==> src/rtl/mips_pkg.sv <==
// Shared encodings for the multicycle MIPS control unit: opcodes, functs, ALU ops, FSM states.
// The JR state exists only when MIPS_CTRL_JR_EN is defined.
package mips_pkg;

    localparam logic [5:0] OP_RTYPE = 6'h00;
    localparam logic [5:0] OP_J     = 6'h02;
    localparam logic [5:0] OP_BEQ   = 6'h04;
    localparam logic [5:0] OP_ADDI  = 6'h08;
    localparam logic [5:0] OP_LW    = 6'h23;
    localparam logic [5:0] OP_SW    = 6'h2B;

    localparam logic [5:0] FN_JR  = 6'h08;
    localparam logic [5:0] FN_ADD = 6'h20;
    localparam logic [5:0] FN_SUB = 6'h22;
    localparam logic [5:0] FN_AND = 6'h24;
    localparam logic [5:0] FN_OR  = 6'h25;
    localparam logic [5:0] FN_SLT = 6'h2A;

    localparam logic [2:0] ALU_ADD = 3'b000;
    localparam logic [2:0] ALU_SUB = 3'b001;
    localparam logic [2:0] ALU_AND = 3'b010;
    localparam logic [2:0] ALU_OR  = 3'b011;
    localparam logic [2:0] ALU_SLT = 3'b100;

    typedef enum logic [3:0] {
        S_IDLE     = 4'd0,
        S_FETCH    = 4'd1,
        S_DECODE   = 4'd2,
        S_MEMADR   = 4'd3,
        S_MEMRD    = 4'd4,
        S_MEMWB    = 4'd5,
        S_MEMWR    = 4'd6,
        S_RTYPE_EX = 4'd7,
        S_RTYPE_WB = 4'd8,
        S_ADDI_EX  = 4'd9,
        S_ADDI_WB  = 4'd10,
        S_BRANCH   = 4'd11,
        S_JUMP     = 4'd12,
`ifdef MIPS_CTRL_JR_EN
        S_JR       = 4'd13,
`endif
        S_TRAP     = 4'd14
    } state_t;

endpackage

==> src/rtl/mips_alu_decode.sv <==
// Combinational funct decode for R-type instructions: ALU operation, valid flag and jr detect.
module mips_alu_decode
    import mips_pkg::*;
(
    input  logic [5:0] funct,
    output logic [2:0] alu_op,
    output logic       valid,
    output logic       is_jr
);

    always_comb begin
        alu_op = ALU_ADD;
        valid  = 1'b1;
        case (funct)
            FN_ADD:  alu_op = ALU_ADD;
            FN_SUB:  alu_op = ALU_SUB;
            FN_AND:  alu_op = ALU_AND;
            FN_OR:   alu_op = ALU_OR;
            FN_SLT:  alu_op = ALU_SLT;
            default: valid  = 1'b0;
        endcase
    end

    assign is_jr = (funct == FN_JR);

endmodule

==> src/rtl/mips_ctrl_fsm.sv <==
// Multicycle MIPS control FSM with memory ready handshake and sticky illegal-instruction trap.
// Build option MIPS_CTRL_JR_EN adds the JR state; without it funct 0x08 traps and jr stays 0.
module mips_ctrl_fsm
    import mips_pkg::*;
(
    input  logic       clk,
    input  logic       rst,
    input  logic [5:0] opcode,
    input  logic [5:0] funct,
    input  logic       zero,
    input  logic       mem_ready,
    output logic       pc_wr,
    output logic       ir_wr,
    output logic       reg_dst,
    output logic       reg_wr,
    output logic [2:0] alu_op,
    output logic       alusrc,
    output logic       mem_rd,
    output logic       mem_wr,
    output logic       mem2reg,
    output logic       branch,
    output logic       jump,
    output logic       jr,
    output logic       instr_done,
    output logic       illegal
);

    state_t     state;
    state_t     state_nx;
    logic [2:0] dec_op;
    logic       dec_valid;
    logic       dec_jr;
    logic [2:0] alu_op_q;
    logic       is_sw_q;

    // The branch decision on zero is taken in the datapath, not here.
    logic unused_zero;
    assign unused_zero = zero;

    mips_alu_decode u_alu_decode (
        .funct  (funct),
        .alu_op (dec_op),
        .valid  (dec_valid),
        .is_jr  (dec_jr)
    );

    // opcode/funct are only valid in DECODE and EX, so keep what later states need.
    always_ff @(posedge clk or posedge rst) begin
        if (rst) begin
            state    <= S_IDLE;
            alu_op_q <= ALU_ADD;
            is_sw_q  <= 1'b0;
        end else begin
            state <= state_nx;
            if (state == S_DECODE) is_sw_q <= (opcode == OP_SW);
            if (state == S_RTYPE_EX) alu_op_q <= dec_op;
        end
    end

    always_comb begin
        state_nx = state;
        case (state)
            S_IDLE:     state_nx = S_FETCH;
            S_FETCH:    if (mem_ready) state_nx = S_DECODE;
            S_DECODE: begin
                case (opcode)
                    OP_RTYPE: begin
                        if (dec_valid) state_nx = S_RTYPE_EX;
`ifdef MIPS_CTRL_JR_EN
                        else if (dec_jr) state_nx = S_JR;
`else
                        else if (dec_jr) state_nx = S_TRAP;
`endif
                        else state_nx = S_TRAP;
                    end
                    OP_LW, OP_SW: state_nx = S_MEMADR;
                    OP_BEQ:       state_nx = S_BRANCH;
                    OP_J:         state_nx = S_JUMP;
                    OP_ADDI:      state_nx = S_ADDI_EX;
                    default:      state_nx = S_TRAP;
                endcase
            end
            S_MEMADR:   state_nx = is_sw_q ? S_MEMWR : S_MEMRD;
            S_MEMRD:    if (mem_ready) state_nx = S_MEMWB;
            S_MEMWB:    state_nx = S_FETCH;
            S_MEMWR:    if (mem_ready) state_nx = S_FETCH;
            S_RTYPE_EX: state_nx = S_RTYPE_WB;
            S_RTYPE_WB: state_nx = S_FETCH;
            S_ADDI_EX:  state_nx = S_ADDI_WB;
            S_ADDI_WB:  state_nx = S_FETCH;
            S_BRANCH:   state_nx = S_FETCH;
            S_JUMP:     state_nx = S_FETCH;
`ifdef MIPS_CTRL_JR_EN
            S_JR:       state_nx = S_FETCH;
`endif
            S_TRAP:     state_nx = S_TRAP;
            default:    state_nx = S_IDLE;
        endcase
    end

    always_comb begin
        pc_wr      = 1'b0;
        ir_wr      = 1'b0;
        reg_dst    = 1'b0;
        reg_wr     = 1'b0;
        alu_op     = ALU_ADD;
        alusrc     = 1'b0;
        mem_rd     = 1'b0;
        mem_wr     = 1'b0;
        mem2reg    = 1'b0;
        branch     = 1'b0;
        jump       = 1'b0;
        jr         = 1'b0;
        instr_done = 1'b0;
        illegal    = 1'b0;
        case (state)
            S_FETCH: begin
                mem_rd = 1'b1;
                pc_wr  = mem_ready;
                ir_wr  = mem_ready;
            end
            S_MEMADR, S_ADDI_EX: alusrc = 1'b1;
            S_MEMRD: begin
                mem_rd = 1'b1;
                alusrc = 1'b1;
            end
            S_MEMWB: begin
                reg_wr     = 1'b1;
                reg_dst    = 1'b1;
                mem2reg    = 1'b1;
                instr_done = 1'b1;
            end
            S_MEMWR: begin
                mem_wr     = 1'b1;
                alusrc     = 1'b1;
                instr_done = mem_ready;
            end
            S_RTYPE_EX: alu_op = dec_op;
            S_RTYPE_WB: begin
                reg_wr     = 1'b1;
                alu_op     = alu_op_q;
                instr_done = 1'b1;
            end
            S_ADDI_WB: begin
                reg_wr     = 1'b1;
                reg_dst    = 1'b1;
                alusrc     = 1'b1;
                instr_done = 1'b1;
            end
            S_BRANCH: begin
                branch     = 1'b1;
                alu_op     = ALU_SUB;
                instr_done = 1'b1;
            end
            S_JUMP: begin
                jump       = 1'b1;
                instr_done = 1'b1;
            end
`ifdef MIPS_CTRL_JR_EN
            S_JR: begin
                jr         = 1'b1;
                instr_done = 1'b1;
            end
`endif
            S_TRAP:  illegal = 1'b1;
            default: ;
        endcase
    end

endmodule

==> config.mk <==
export PLATFORM = ihp-sg13g2
export DESIGN_NAME = mips_ctrl_fsm
export DESIGN_NICKNAME = d
export VERILOG_FILES = /design/src/rtl/mips_pkg.sv /design/src/rtl/mips_alu_decode.sv /design/src/rtl/mips_ctrl_fsm.sv
export SDC_FILE = /design/constraint.sdc
export NUM_CORES = 1
export LEC_CHECK = 0
export BUFFER_PORTS_ARGS = -buffer_cell sg13g2_buf_2
export CAP_MARGIN = 20
export CORE_AREA = 20 20 83 86
export CTS_BUF_LIST = sg13g2_buf_4 sg13g2_buf_8
export CTS_CLUSTER_SIZE = 6
export DETAILED_ROUTE_END_ITERATION = 10
export DIE_AREA = 0 0 103 106
export GPL_ROUTABILITY_DRIVEN = 0
export GPL_TIMING_DRIVEN = 0
export PLACE_DENSITY = 0.59
export SLEW_MARGIN = 5
export SYNTH_ARGS = -nofsm -noshare
export SYNTH_HDL_FRONTEND = slang
export SYNTH_HIERARCHICAL = 1
export SYNTH_SLANG_ARGS = --single-unit
==> constraint.sdc <==
create_clock -name clk -period 1 [get_ports clk]
set_input_delay 0.05 -clock clk [delete_from_list [all_inputs] [get_ports clk]]
set_output_delay 0.05 -clock clk [all_outputs]
set_load 0.005 [all_outputs]
==> ihp-sg13g2_excerpts/config.mk <==
# From ihp-sg13g2/config.mk (excerpt)
# A value set with ?= is a default, which the design's own settings replace.
export DONT_USE_CELLS += \
sg13g2_lgcp_1 \
sg13g2_sighold \
sg13g2_slgcp_1 \
sg13g2_dfrbp_2
export IO_PLACER_V ?= Metal2
export IO_PLACER_H ?= Metal3
export MIN_ROUTING_LAYER    ?= Metal2
export MAX_ROUTING_LAYER    ?= Metal5
==> ihp-sg13g2_excerpts/tech.lef <==
# From ihp-sg13g2/lef/sg13g2_tech.lef (excerpt)
LAYER Metal2
  TYPE ROUTING ;
  DIRECTION VERTICAL ;
  PITCH 0.48 ;
  WIDTH 0.20 ;
END Metal2
LAYER Metal3
  TYPE ROUTING ;
  DIRECTION HORIZONTAL ;
  PITCH 0.42 ;
  WIDTH 0.20 ;
END Metal3
LAYER Metal4
  TYPE ROUTING ;
  DIRECTION VERTICAL ;
  PITCH 0.48 ;
  WIDTH 0.20 ;
END Metal4
LAYER Metal5
  TYPE ROUTING ;
  DIRECTION HORIZONTAL ;
  PITCH 0.42 ;
  WIDTH 0.20 ;
END Metal5
# From ihp-sg13g2/lef/sg13g2_stdcell.lef (excerpt)
SITE CoreSite
  CLASS CORE ;
  SIZE 0.48 BY 3.78 ;
END CoreSite
==> ihp-sg13g2_excerpts/setRC.tcl <==
# From ihp-sg13g2/setRC.tcl (excerpt)
# kohm/um and pF/um, for estimates until the routed wires are extracted.
set_layer_rc -layer Metal2 -resistance 2.53519E-03 -capacitance 1.69121E-04
set_layer_rc -layer Metal3 -resistance 1.54329E-03 -capacitance 1.82832E-04
set_layer_rc -layer Metal4 -resistance 6.31424E-04 -capacitance 1.66454E-04
set_layer_rc -layer Metal5 -resistance 6.84051E-04 -capacitance 8.57431E-05
set_wire_rc -signal -resistance 2.07259E-03 -capacitance 1.73072E-04
set_wire_rc -clock -resistance 2.48603E-03 -capacitance 1.44812E-04
==> ihp-sg13g2_excerpts/cells.lib <==
/* Parts of the Liberty data used for synthesis and timing (excerpt, values as in the source). It
   holds, for a selection of cell families, the type with the most total area after synthesis of the
   first run. Some cells of the worst setup path after synthesis of the first run are included. Some
   of that path's arcs have their delay table, with only the index points near the path's slews and
   loads. Where several tables fit an arc's edges, the slowest sets its delay; tables that set no
   delay on this path are left out. Everything else is left out. */
/* ihp-sg13g2/lib/sg13g2_stdcell_typ_1p20V_25C.lib */
library (sg13g2_stdcell_typ_1p20V_25C) {
  delay_model : table_lookup;
  capacitive_load_unit (1,pf);
  leakage_power_unit : "1pW";
  time_unit : "1ns";
  voltage_unit : "1V";
  nom_temperature : 25;
  nom_voltage : 1.2;
  operating_conditions (sg13g2_stdcell_typ_1p20V_25C) {
    process : 1;
    temperature : 25;
    voltage : 1.2;
  }
  lu_table_template (TIMING_DELAY_7x7ds1) {
    variable_1 : input_net_transition;
    variable_2 : total_output_net_capacitance;
  }
  cell (sg13g2_a21o_1) {
    area : 12.7008;
    pin (X) {
      direction : "output";
      function : "((A1*A2)+B1)";
      timing () {
        related_pin : "A2";
        timing_sense : positive_unate;
        timing_type : combinational;
        when : "!B1";
        cell_fall (TIMING_DELAY_7x7ds1) {
          index_1 ("0.0186, 0.0966");
          index_2 ("0.001, 0.0234");
          values ( \
            "0.100553, 0.165033", \
            "0.131804, 0.196942" \
          );
        }
      }
    }
    pin (A1) {
      direction : "input";
      capacitance : 0.00271758;
      rise_capacitance : 0.00270998;
      fall_capacitance : 0.00272519;
    }
    pin (A2) {
      direction : "input";
      capacitance : 0.00280734;
      rise_capacitance : 0.00285139;
      fall_capacitance : 0.00276328;
    }
    pin (B1) {
      direction : "input";
      capacitance : 0.00263163;
      rise_capacitance : 0.00269596;
      fall_capacitance : 0.00256731;
    }
  }
  cell (sg13g2_a21oi_1) {
    area : 9.072;
    cell_leakage_power : 114.477;
    pin (Y) {
      direction : "output";
      function : "!((A1*A2)+B1)";
    }
    pin (A1) {
      direction : "input";
      capacitance : 0.00301392;
      rise_capacitance : 0.00298592;
      fall_capacitance : 0.00304192;
    }
    pin (A2) {
      direction : "input";
      capacitance : 0.00304949;
      rise_capacitance : 0.00309582;
      fall_capacitance : 0.00300316;
    }
    pin (B1) {
      direction : "input";
      capacitance : 0.00287829;
      rise_capacitance : 0.0029488;
      fall_capacitance : 0.00280779;
    }
  }
  cell (sg13g2_a221oi_1) {
    area : 14.5152;
    pin (Y) {
      direction : "output";
      function : "!((A1*A2)+(B1*B2)+C1)";
      timing () {
        related_pin : "A2";
        timing_sense : negative_unate;
        timing_type : combinational;
        when : "(A1 * B1 * !B2 * !C1)";
        cell_rise (TIMING_DELAY_7x7ds1) {
          index_1 ("0.0186, 0.0966");
          index_2 ("0.001, 0.0234");
          values ( \
            "0.118621, 0.318279", \
            "0.148888, 0.349803" \
          );
        }
      }
      timing () {
        related_pin : "B1";
        timing_sense : negative_unate;
        timing_type : combinational;
        when : "(A1 * !A2 * B2 * !C1)";
        cell_fall (TIMING_DELAY_7x7ds1) {
          index_1 ("0.0966, 0.174");
          index_2 ("0.001, 0.0234");
          values ( \
            "0.0772352, 0.182867", \
            "0.0973099, 0.22022" \
          );
        }
      }
    }
    pin (A1) {
      direction : "input";
      capacitance : 0.00296655;
      rise_capacitance : 0.00294125;
      fall_capacitance : 0.00299185;
    }
    pin (A2) {
      direction : "input";
      capacitance : 0.00300247;
      rise_capacitance : 0.00305076;
      fall_capacitance : 0.00295419;
    }
    pin (B1) {
      direction : "input";
      capacitance : 0.00292453;
      rise_capacitance : 0.00291621;
      fall_capacitance : 0.00293285;
    }
    pin (B2) {
      direction : "input";
      capacitance : 0.00302059;
      rise_capacitance : 0.00308525;
      fall_capacitance : 0.00295594;
    }
    pin (C1) {
      direction : "input";
      capacitance : 0.0028559;
      rise_capacitance : 0.00293337;
      fall_capacitance : 0.00277843;
    }
  }
  cell (sg13g2_dfrbpq_1) {
    area : 48.9888;
    cell_leakage_power : 510.516;
    pin (Q) {
      direction : "output";
      function : "IQ";
      timing () {
        related_pin : "CLK";
        timing_sense : non_unate;
        timing_type : rising_edge;
        cell_rise (TIMING_DELAY_7x7ds1) {
          index_1 ("0.0186, 0.0966, 0.174");
          index_2 ("0.001, 0.0234, 0.039");
          values ( \
            "0.156312, 0.221556, 0.264872", \
            "0.193883, 0.259702, 0.303134", \
            "0.219552, 0.28525, 0.328671" \
          );
        }
      }
    }
    pin (CLK) {
      direction : "input";
      capacitance : 0.00276968;
      rise_capacitance : 0.00296935;
      fall_capacitance : 0.00253673;
    }
    pin (D) {
      direction : "input";
      capacitance : 0.00141962;
      rise_capacitance : 0.00140953;
      fall_capacitance : 0.00142972;
    }
    pin (RESET_B) {
      direction : "input";
      capacitance : 0.00508666;
      rise_capacitance : 0.00509659;
      fall_capacitance : 0.00507838;
    }
    ff (IQ,IQN) {
      clear : "RESET_B'";
      clocked_on : "CLK";
      next_state : "D";
    }
  }
  cell (sg13g2_mux2_1) {
    area : 18.144;
    cell_leakage_power : 246.339;
    pin (X) {
      direction : "output";
      function : "(!S*A0)+(S*A1)";
    }
    pin (A0) {
      direction : "input";
      capacitance : 0.00278055;
      rise_capacitance : 0.00282301;
      fall_capacitance : 0.00273808;
    }
    pin (A1) {
      direction : "input";
      capacitance : 0.00288461;
      rise_capacitance : 0.0029269;
      fall_capacitance : 0.00284232;
    }
    pin (S) {
      direction : "input";
      capacitance : 0.00505031;
      rise_capacitance : 0.00509659;
      fall_capacitance : 0.00500403;
    }
  }
  cell (sg13g2_nand2_2) {
    area : 10.8864;
    pin (Y) {
      direction : "output";
      function : "!(A*B)";
      timing () {
        related_pin : "B";
        timing_sense : negative_unate;
        timing_type : combinational;
        cell_fall (TIMING_DELAY_7x7ds1) {
          index_1 ("0.0186, 0.0966, 0.174");
          index_2 ("0.001, 0.0468");
          values ( \
            "0.0335398, 0.133185", \
            "0.0573555, 0.170153", \
            "0.0707263, 0.201703" \
          );
        }
      }
    }
    pin (A) {
      direction : "input";
      capacitance : 0.00559162;
      rise_capacitance : 0.00568422;
      fall_capacitance : 0.00549903;
    }
    pin (B) {
      direction : "input";
      capacitance : 0.00571313;
      rise_capacitance : 0.00595231;
      fall_capacitance : 0.00547395;
    }
  }
  cell (sg13g2_nor2_1) {
    area : 7.2576;
    cell_leakage_power : 82.9235;
    pin (Y) {
      direction : "output";
      function : "!(A+B)";
    }
    pin (A) {
      direction : "input";
      capacitance : 0.00304068;
      rise_capacitance : 0.00301218;
      fall_capacitance : 0.00306918;
    }
    pin (B) {
      direction : "input";
      capacitance : 0.00291906;
      rise_capacitance : 0.00299277;
      fall_capacitance : 0.00284534;
    }
  }
  cell (sg13g2_o21ai_1) {
    area : 9.072;
    cell_leakage_power : 126.64;
    pin (Y) {
      direction : "output";
      function : "!((A1+A2)*B1)";
    }
    pin (A1) {
      direction : "input";
      capacitance : 0.00337155;
      rise_capacitance : 0.00346418;
      fall_capacitance : 0.00327892;
    }
    pin (A2) {
      direction : "input";
      capacitance : 0.0033406;
      rise_capacitance : 0.00352754;
      fall_capacitance : 0.00315366;
    }
    pin (B1) {
      direction : "input";
      capacitance : 0.00320963;
      rise_capacitance : 0.00329962;
      fall_capacitance : 0.00311964;
    }
  }
}
Use of the excerpt's cells after synthesis of the first run
- cells by type (cell ; count ; area of all instances (um2)):
    dfrbpq_1 ; 8 ; 391.9
    a21oi_1 ; 12 ; 108.9
    o21ai_1 ; 12 ; 108.9
    mux2_1 ; 5 ; 90.7
    nor2_1 ; 10 ; 72.6
    a21o_1 ; 5 ; 63.5
    a221oi_1 ; 3 ; 43.5
    nand2_2 ; 1 ; 10.9
    other types (22) ; 65 ; 649.4
    all cells ; 121 ; 1540.3

Slew, load and delay along the worst setup path after synthesis of the first run
OpenSTA, ideal clock, no wires.
- path type: register to register
- clock arrival at the launching flip-flop: 0.0000 ns
- arc by arc (cell ; arc ; edge in and out ; slew at the input (ns) ; load (pF) ; arc delay (ns)):
    dfrbpq_1 ; CLK -> Q ; rise -> rise ; 0.0000 ; 0.0312 ; 0.2340
    nand2_2 ; B -> Y ; rise -> fall ; 0.1342 ; 0.0173 ; 0.1072
    a21o_1 ; A2 -> X ; fall -> fall ; 0.0762 ; 0.0030 ; 0.1293
    a221oi_1 ; A2 -> Y ; fall -> rise ; 0.0279 ; 0.0029 ; 0.1393
    a221oi_1 ; B1 -> Y ; rise -> fall ; 0.1067 ; 0.0014 ; 0.0819
- data arrival time: 0.6918 ns
- required time: 0.8666 ns
- setup slack: 0.1748 ns

==> impl_metrics.tcl, run 1 <==
set metrics [dict create \
    outcome "finished with violations" \
    violations "setup timing" \
    cp_data_required_time_ns 0.95 \
    antenna_found_initial 0 \
    avgRoutedWirePerCell_um 24.4 \
    p_per_area_nw_per_um2 1080 \
    detail_route.vias_per_cell 6.06 \
    max_cap_viol_count 0 \
    design.core.area_um2 3770 \
    well_tap_count 0 \
    finalNetCount 199 \
    critical-path-top-cell-by-count "sg13g2_buf_2" \
    grt_pass1_wl_um 6410 \
    final_hpwl_dp_um 3100 \
    initial_utilization_pct 40.3 \
    setup-violations-final 4 \
    drt_iter0_drc 113 \
    clock_tree.root_cell "sg13g2_buf_4" \
    max-vdd-ir-drop_uv 4780 \
    comb_power_share_pct 66.1 \
    hold_viol_final 0 \
    area_of_placed_instances_um2 1810 \
    power.static_leakage_uw 0.110 \
    power.net_switching_uw 823 \
    via_count 1096 \
    drt-pass1-iter-count 5 \
    worst-setup-path-type "reg2out" \
    source_to_sink_clock_delay_at_the_later_pin_of_the_worst_skew_pair_ns 0.16 \
    die_span_in_x_um 103 \
    critical_path_peak_fanout 6 \
    num_antenna_cells 0 \
    slowest_delay_ns 0.19 \
    die-area_um2 10900 \
    remaining_drc_errors 0 \
    postLayoutCellArea_um2 2240 \
    crit_path_cell_trace "buf_2, nand2b_2, nor2_2, a22oi_1, inv_1, buf_2" \
    clkSlewWorstSetupHoldPaths_ns 0.03 \
    category_of_the_worst_setup_path_capture_point "primary output" \
    power.share.sequential_pct 26.6 \
    layout-drive-gt1-share_pct 35.9 \
    grt_util_all_layers_pct 5.28 \
    final.hold.worst_slack_ns 0.103 \
    drv_fanout 0 \
    drtAntennaViolNets 0 \
    finalCritPeriodShare_pct 102 \
    tritoncts "built" \
    nFillCells 224 \
    grt_max_degree 9 \
    drt_wl_total_um 4430 \
    syn_avg_cell_area_um2 12.8 \
    max_clock_freq_mhz 979 \
    fin_worst_skew_ns 0.00127 \
    worst_hold_path_type "in2reg" \
    cts_buffer_depth 2 \
    synthesis.area_um2 1520 \
    postSynthCellCount 119 \
    h-tree-depth 1 \
    crit_path_launch_type "flip-flop" \
    power.internal_uw 1590 \
    clock_power_share_pct 7.3 \
    ios 32 \
    timing.final.crit_period_ns 1.02 \
    fp.dieH_um 106 \
    tightest_slew_ns 0.213 \
    worstPathArrival_ns 0.97 \
    power_switching_share_pct 34.1 \
    port-buffer-count 29 \
    clock_sink_count 8 \
    cpMaxStageDelayCell "sg13g2_dfrbpq_2" \
    slew_violations 0 \
    synthToLayoutAreaGrowth_pct 47.0 \
    finalSetupTns_ns -0.0316 \
    relSlewSlack_pct 91.5 \
    gr-total-overflow 0 \
    yosys_warnings 4 \
    fin_util_pct 59.3 \
    place_ws_ns -0.124 \
    first_global_vias 1036 \
    syn-num-nets 135 \
    layout_setup_ws_ns -0.0213 \
    cts-buffers-inserted 3 \
    rsz_0062_raised_after_global_routing "true" \
    row_count 16 \
]
==> routing by layer <==
layer   vias to the layer above  wire (um)  track usage (%)
Metal5                        -          0                0
Metal4                        0        175                0
Metal3                       40       1830             7.90
Metal2                      512       2410             14.2
Metal1                      544          -                -
==> placed cells by master, fill, tap and decap left out, types with 3 or more instances in the layout <==
master	n
sg13g2_buf_8	4
sg13g2_buf_1	22
sg13g2_buf_4	4
sg13g2_buf_2	35
sg13g2_o21ai_1	12
sg13g2_or2_1	4
sg13g2_buf_16	3
sg13g2_mux2_1	5
sg13g2_nor2_1	8
sg13g2_nand2b_1	5
sg13g2_dfrbpq_1	4
sg13g2_a221oi_1	3
sg13g2_nor2b_1	5
sg13g2_dfrbpq_2	4
sg13g2_nand2b_2	3
sg13g2_a21o_1	5
sg13g2_nor3_1	4
sg13g2_nor2_2	3
sg13g2_a21oi_1	10
sg13g2_inv_1	8
sg13g2_nand2_1	8
sg13g2_a22oi_1	3
==> flip-flops by register name (all words and copies together) (netlist names) <==
signal and count:
is_sw_q 1, state 4, alu_op_q 3
==> path summary, 6_finish.rpt <==
kind	depth (start not counted)	to	from	slack, ns
setup / recovery	6	alu_op[2]	state[3]$_DFFE_PP0P_	-0.02
hold / removal	3	is_sw_q$_DFFE_PP0P_	opcode[3]	0.10
setup reg to reg	8	state[3]$_DFFE_PP0P_	state[0]$_DFFE_PP0P_	-0.01
hold reg to reg	2	is_sw_q$_DFFE_PP0P_	is_sw_q$_DFFE_PP0P_	0.29
max in group asynchronous	2	alu_op_q[2]$_DFFE_PP0P_	rst	0.71
min in group asynchronous	2	state[2]$_DFFE_PP0P_	rst	0.26
==> stage by stage <==
step                      total power (uW)  cells
after floorplan                       1350    119
after global placement                1650    148
after detailed placement              1690    152
after CTS                             2110    169
after global routing                  2570    181
final                                 2410    181
==> worst max-delay path: cells and delay by family (launching register included) <==
family          cells  cell delay [ns]
compound gates      1             0.11
buf+inv             3             0.24
flops               1             0.19
simple gates        2             0.27
==> what timing repair did <==
| item | CTS | global route |
|---|---|---|
| pin swaps | 5 | 10 |
| hold buffers | 0 | 0 |
| cloned | 0 | 0 |
| endpoints found under the setup margin | 20 | 14 |
| setup buffers | 14 | 13 |
| gates resized for setup | 17 | 15 |
==> power by group through the flow <==
| stage | sequential [uW] | clock, uW | combinational [uW] |
|---|---|---|---|
| final | 641 | 177 | 1590 |
| after global routing | 647 | 192 | 1730 |
| after CTS | 640 | 179 | 1290 |
| after detailed placement | 671 | 0 | 1020 |
| after global placement | 670 | 0 | 985 |
| after floorplan | 643 | 0 | 710 |
==> cell type report <==
type                            instances  area, um2  area share, %
Multi-Input combinational cell         94        996           44.5
Timing Repair Buffer                   60        635           28.4
Sequential cell                         8        399           17.8
Buffer                                  5       87.1           3.89
Inverter                               10       68.9           3.08
Clock buffer                            3       43.5           1.95
Tie cell                                1       7.26          0.324
No activity file was read; power rests on OpenSTA's default activity.
==> inputs of run 2 (changes only) <==
Settings changed: PLACE_DENSITY 0.59 to 0.63.
==> impl_metrics.tcl, run 2 (synthesis results as in run 1) <==
set metrics [dict create \
    source_to_sink_clock_delay_at_the_later_pin_of_the_worst_skew_pair_ns 0.16 \
    max-vdd-ir-drop_uv 4560 \
    multi_input_comb_area_um2 998 \
    design.core.area_um2 3770 \
    final.hold.worst_slack_ns 0.101 \
    clock_tree.root_cell "sg13g2_buf_4" \
    layout_common_cells "34 x sg13g2_buf_2, 16 x sg13g2_buf_1, 12 x sg13g2_o21ai_1" \
    fp.dieH_um 106 \
    tightest_slew_ns 0.209 \
    timing.final.crit_period_ns 0.979 \
    h-tree-depth 1 \
    final_hpwl_dp_um 2980 \
    max_cap_viol_count 0 \
    via_count 1025 \
    avgRoutedWirePerCell_um 23.4 \
    tritoncts "built" \
    first_global_vias 1018 \
    grt_max_degree 9 \
    layout_commonest_cell "sg13g2_buf_2" \
    drv_fanout 0 \
    worstPathArrival_ns 0.93 \
    relSlewSlack_pct 91.7 \
    grt_pass1_wl_um 6200 \
    clock_sink_count 8 \
    ios 32 \
    worst-setup-path-type "reg2out" \
    biggestRegsByFlops "state: 4 flops, alu_op_q: 3 flops, is_sw_q: 1 flops" \
    postLayoutCellArea_um2 2170 \
    cts_buffer_depth 2 \
    drt_iter0_drc 57 \
    drt_wl_total_um 4070 \
    port-buffer-count 29 \
    num_antenna_cells 0 \
    initial_utilization_pct 40.3 \
    largest_register_ff_count 4 \
    p_per_area_nw_per_um2 1060 \
    worst_hold_path_type "in2reg" \
    seq_area_um2 399 \
    remaining_drc_errors 0 \
    category_of_the_worst_setup_path_capture_point "primary output" \
    antenna_found_initial 0 \
    well_tap_count 0 \
    detail_route.vias_per_cell 5.89 \
    drt-pass1-iter-count 4 \
    crit-reg2reg-launch "state[3]$_DFFE_PP0P_" \
    timing.hold.worst_path_depth 3 \
    critical_path_peak_fanout 6 \
    fin_worst_skew_ns 0.00134 \
    area_of_placed_instances_um2 1810 \
    end_of_the_worst_hold_path "is_sw_q$_DFFE_PP0P_" \
    hold_viol_final 0 \
    clkSlewWorstSetupHoldPaths_ns 0.03 \
    finalCritPeriodShare_pct 97.9 \
    max_clock_freq_mhz 1020 \
    finalNetCount 192 \
    crit-reg2reg-capture "alu_op_q[2]$_DFFE_PP0P_" \
    regMostFlops "state" \
    gr-total-overflow 0 \
    setup-violations-final 0 \
    drtAntennaViolNets 0 \
    die_span_in_x_um 103 \
    min_from "opcode[3]" \
    layout-drive-gt1-share_pct 36.8 \
    worst-r2r-setup-slack_ns 0.05 \
    cp_data_required_time_ns 0.95 \
    nFillCells 218 \
    timing.reg2reg.worst_path_depth 5 \
    slew_violations 0 \
    grt_util_all_layers_pct 5.03 \
    power.static_leakage_uw 0.116 \
    crit_path_launch_type "flip-flop" \
    die-area_um2 10900 \
    ctsHoldBuffers 0 \
    total_power_uw 2300 \
    row_count 16 \
    cts-buffers-inserted 3 \
    rsz_0062_raised_after_global_routing "true" \
    synthToLayoutAreaGrowth_pct 42.3 \
    outcome "completed" \
]
## run 2: critical path, stage by stage (launching register included)
cell	delay [ns]
sg13g2_dfrbpq_2	0.19
sg13g2_buf_2	0.09
sg13g2_nand2b_2	0.14
sg13g2_nor2_2	0.13
sg13g2_a22oi_1	0.10
sg13g2_inv_1	0.04
sg13g2_buf_2	0.07
## run 2: what timing repair did
| item | in CTS | in global routing |
|---|---|---|
| gates resized for setup | 18 | 10 |
| gates cloned | 0 | 0 |
| endpoints found under the setup margin | 20 | 13 |
| endpoints found under the hold margin | 0 | 0 |
| pin swaps | 2 | 4 |
| setup buffers | 11 | 9 |
## run 2: per-stage QoR
step	setup WS, ns	utilization [%]	TNS, ns	instances
2_1_floorplan	0.175	-	0	119
3_3_place_gp	0.00637	47.3	0	148
3_5_place_dp	-0.137	48.1	-0.933	152
4_1_cts	0.000666	53.6	0	166
5_1_grt	-0.0296	57.4	-0.153	174
6_report	0.0208	57.4	0	174
## run 2: how the worst max path moves through the flow
stage                         startpoint                   end  slack, ns  cells after the start
detailed placement  state[1]$_DFFE_PP0P_  state[0]$_DFFE_PP0P_      -0.14                      6
finish              state[3]$_DFFE_PP0P_             alu_op[2]       0.02                      6
floorplan           state[1]$_DFFE_PP0P_  state[0]$_DFFE_PP0P_       0.17                      4
global placement                funct[2]  state[0]$_DFFE_PP0P_      0.006                      7
CTS                 state[0]$_DFFE_PP0P_                 pc_wr     0.0007                      6
global route        state[0]$_DFFE_PP0P_               reg_dst      -0.03                      6
## run 2: power breakdown
part / internal, uW / switching (uW) / total [uW]
clock network: 110 / 72.5 / 182
registers: 591 / 55.2 / 646
logic: 823 / 651 / 1470
## run 2: layout make-up
| cell class | instances | area share (%) |
|---|---|---|
| Multi-Input combinational cell | 94 | 46.1 |
| Inverter | 10 | 2.85 |
| Tie cell | 1 | 0.335 |
| Buffer | 5 | 4.02 |
| Clock buffer | 3 | 2.01 |
| Sequential cell | 8 | 18.4 |
| Timing Repair Buffer | 53 | 26.3 |
## run 2: routing by layer
layer | wire length (um) | global-route usage, %
Metal5 | 0 | 0
Metal4 | 185 | 0
Metal3 | 1720 | 7.74
Metal2 | 2160 | 13.2
==> inputs of run 3 (changes only) <==
Settings changed: SETUP_SLACK_MARGIN from default to 0.4.
==> impl_metrics.tcl, run 3 (synthesis results as in run 1) <==
set metrics [dict create \
    outcome "completed" \
    grt_pass1_wl_um 6550 \
    detail_route.vias_per_cell 5.80 \
    fin_worst_skew_ns 0.00188 \
    total_power_uw 2450 \
    h-tree-depth 1 \
    p_per_area_nw_per_um2 1070 \
    cts_buffer_depth 2 \
    clkSlewWorstSetupHoldPaths_ns 0.04 \
    antenna_found_initial 0 \
    tritoncts "built" \
    startpoint "state[0]$_DFFE_PP0P_" \
    crit_path_launch_type "flip-flop" \
    well_tap_count 0 \
    category_of_the_worst_setup_path_capture_point "flip-flop" \
    layout_commonest_cell "sg13g2_buf_2" \
    biggestRegsByFlops "state: 4 flops, alu_op_q: 3 flops, is_sw_q: 1 flops" \
    hold_viol_final 0 \
    worstPathArrival_ns 1.03 \
    relSlewSlack_pct 91.7 \
    postLayoutCellArea_um2 2300 \
    clock_sink_count 8 \
    ios 32 \
    gr-total-overflow 0 \
    tightest_slew_ns 0.209 \
    source_to_sink_clock_delay_at_the_later_pin_of_the_worst_skew_pair_ns 0.16 \
    max-vdd-ir-drop_uv 9500 \
    fp.dieH_um 106 \
    initial_utilization_pct 40.3 \
    finalNetCount 198 \
    worst-setup-path-type "reg2reg" \
    layout-drive-gt1-share_pct 42.0 \
    drtAntennaViolNets 0 \
    power.static_leakage_uw 0.109 \
    regMostFlops "state" \
    layout_common_cells "35 x sg13g2_buf_2, 17 x sg13g2_buf_1, 12 x sg13g2_o21ai_1" \
    drt-pass1-iter-count 4 \
    die_span_in_x_um 103 \
    timing.final.crit_period_ns 0.983 \
    worst_hold_path_type "in2reg" \
    rsz_0062_raised_after_global_routing "true" \
    drt_wl_total_um 4270 \
    area_of_placed_instances_um2 1850 \
    die-area_um2 10900 \
    num_antenna_cells 0 \
    final.hold.worst_slack_ns 0.101 \
    drv_fanout 0 \
    setup-violations-final 0 \
    grt_max_degree 9 \
    max_clock_freq_mhz 1020 \
    via_count 1050 \
    row_count 16 \
    crit-reg2reg-launch "state[0]$_DFFE_PP0P_" \
    min_from "opcode[3]" \
    cts-buffers-inserted 3 \
    cp_data_required_time_ns 1.05 \
    remaining_drc_errors 0 \
    ctsHoldBuffers 0 \
    slew_violations 0 \
    critical_path_peak_fanout 7 \
    grt_util_all_layers_pct 5.41 \
    design.core.area_um2 3770 \
    synthToLayoutAreaGrowth_pct 50.8 \
    port-buffer-count 29 \
    finalCritPeriodShare_pct 98.3 \
    drt_iter0_drc 97 \
    avgRoutedWirePerCell_um 23.6 \
    largest_register_ff_count 4 \
    max_cap_viol_count 0 \
    final_hpwl_dp_um 3170 \
    first_global_vias 1058 \
    clock_tree.root_cell "sg13g2_buf_4" \
]
[run 3: changes by cell type in the layout (fill, tap and decap cells not counted), sizes merged]
cell and change:
buf +6, inv +1
[run 3: where the power goes]
part / internal (uW) / total, uW / switching (uW)
sequential: 591 / 648 / 56.7
combinational: 932 / 1610 / 682
clock: 113 / 184 / 71.6
[run 3: path summary, 6_finish.rpt]
check                                       end  slack, ns  depth (start not counted)
hold / removal              is_sw_q$_DFFE_PP0P_       0.10                          3
setup / recovery           state[1]$_DFFE_PP0P_       0.02                          8
min in group asynchronous  state[0]$_DFFE_PP0P_       0.26                          2
max in group asynchronous  state[1]$_DFFE_PP0P_       0.72                          2
setup reg to reg           state[1]$_DFFE_PP0P_       0.02                          8
hold reg to reg             is_sw_q$_DFFE_PP0P_       0.28                          2
[run 3: metrics by stage]
stage                     cells  setup slack, ns  util (%)  setup TNS [ns]
after global routing        181          -0.0429      60.8          -0.251
final                       181           0.0171      60.8               0
after CTS                   175           0.0219      57.1               0
after global placement      148          -0.0201      48.1         -0.0201
after detailed placement    152          -0.0965      48.9          -0.380
after floorplan             119            0.238         -               0
[run 3: final cells by class]
class / instances / area, um2
tie: 1 / 7.26
timing repair buffer: 58 / 650
clock buffer: 3 / 43.5
buffer: 6 / 109
fill: 221 / 1480
sequential: 8 / 399
clock inverter: 1 / 5.44
multi-input combinational: 94 / 1020
inverter: 10 / 59.9
[run 3: metal layers]
metal   wire (um)  vias to the layer above  global-route usage [%]
Metal5          0                        -                       0
Metal4         93                        0                       0
Metal3       1840                       27                    8.06
Metal2       2330                      483                    14.6
Metal1          -                      540                       -
[run 3: what timing repair did]
item                                    in CTS  in global routing
setup buffers                               19                  6
pin swaps                                    7                  9
endpoints found under the setup margin      23                 23
resized for setup                           20                 15
[run 3: critical path: stages (launching register included)]
cell and delay [ns]:
sg13g2_dfrbpq_2 0.19, sg13g2_buf_8 0.08, sg13g2_buf_16 0.07, sg13g2_buf_1 0.08, sg13g2_buf_8 0.08, sg13g2_or3_1 0.13
sg13g2_a21oi_2 0.06, sg13g2_a21o_1 0.08, sg13g2_a21o_1 0.10
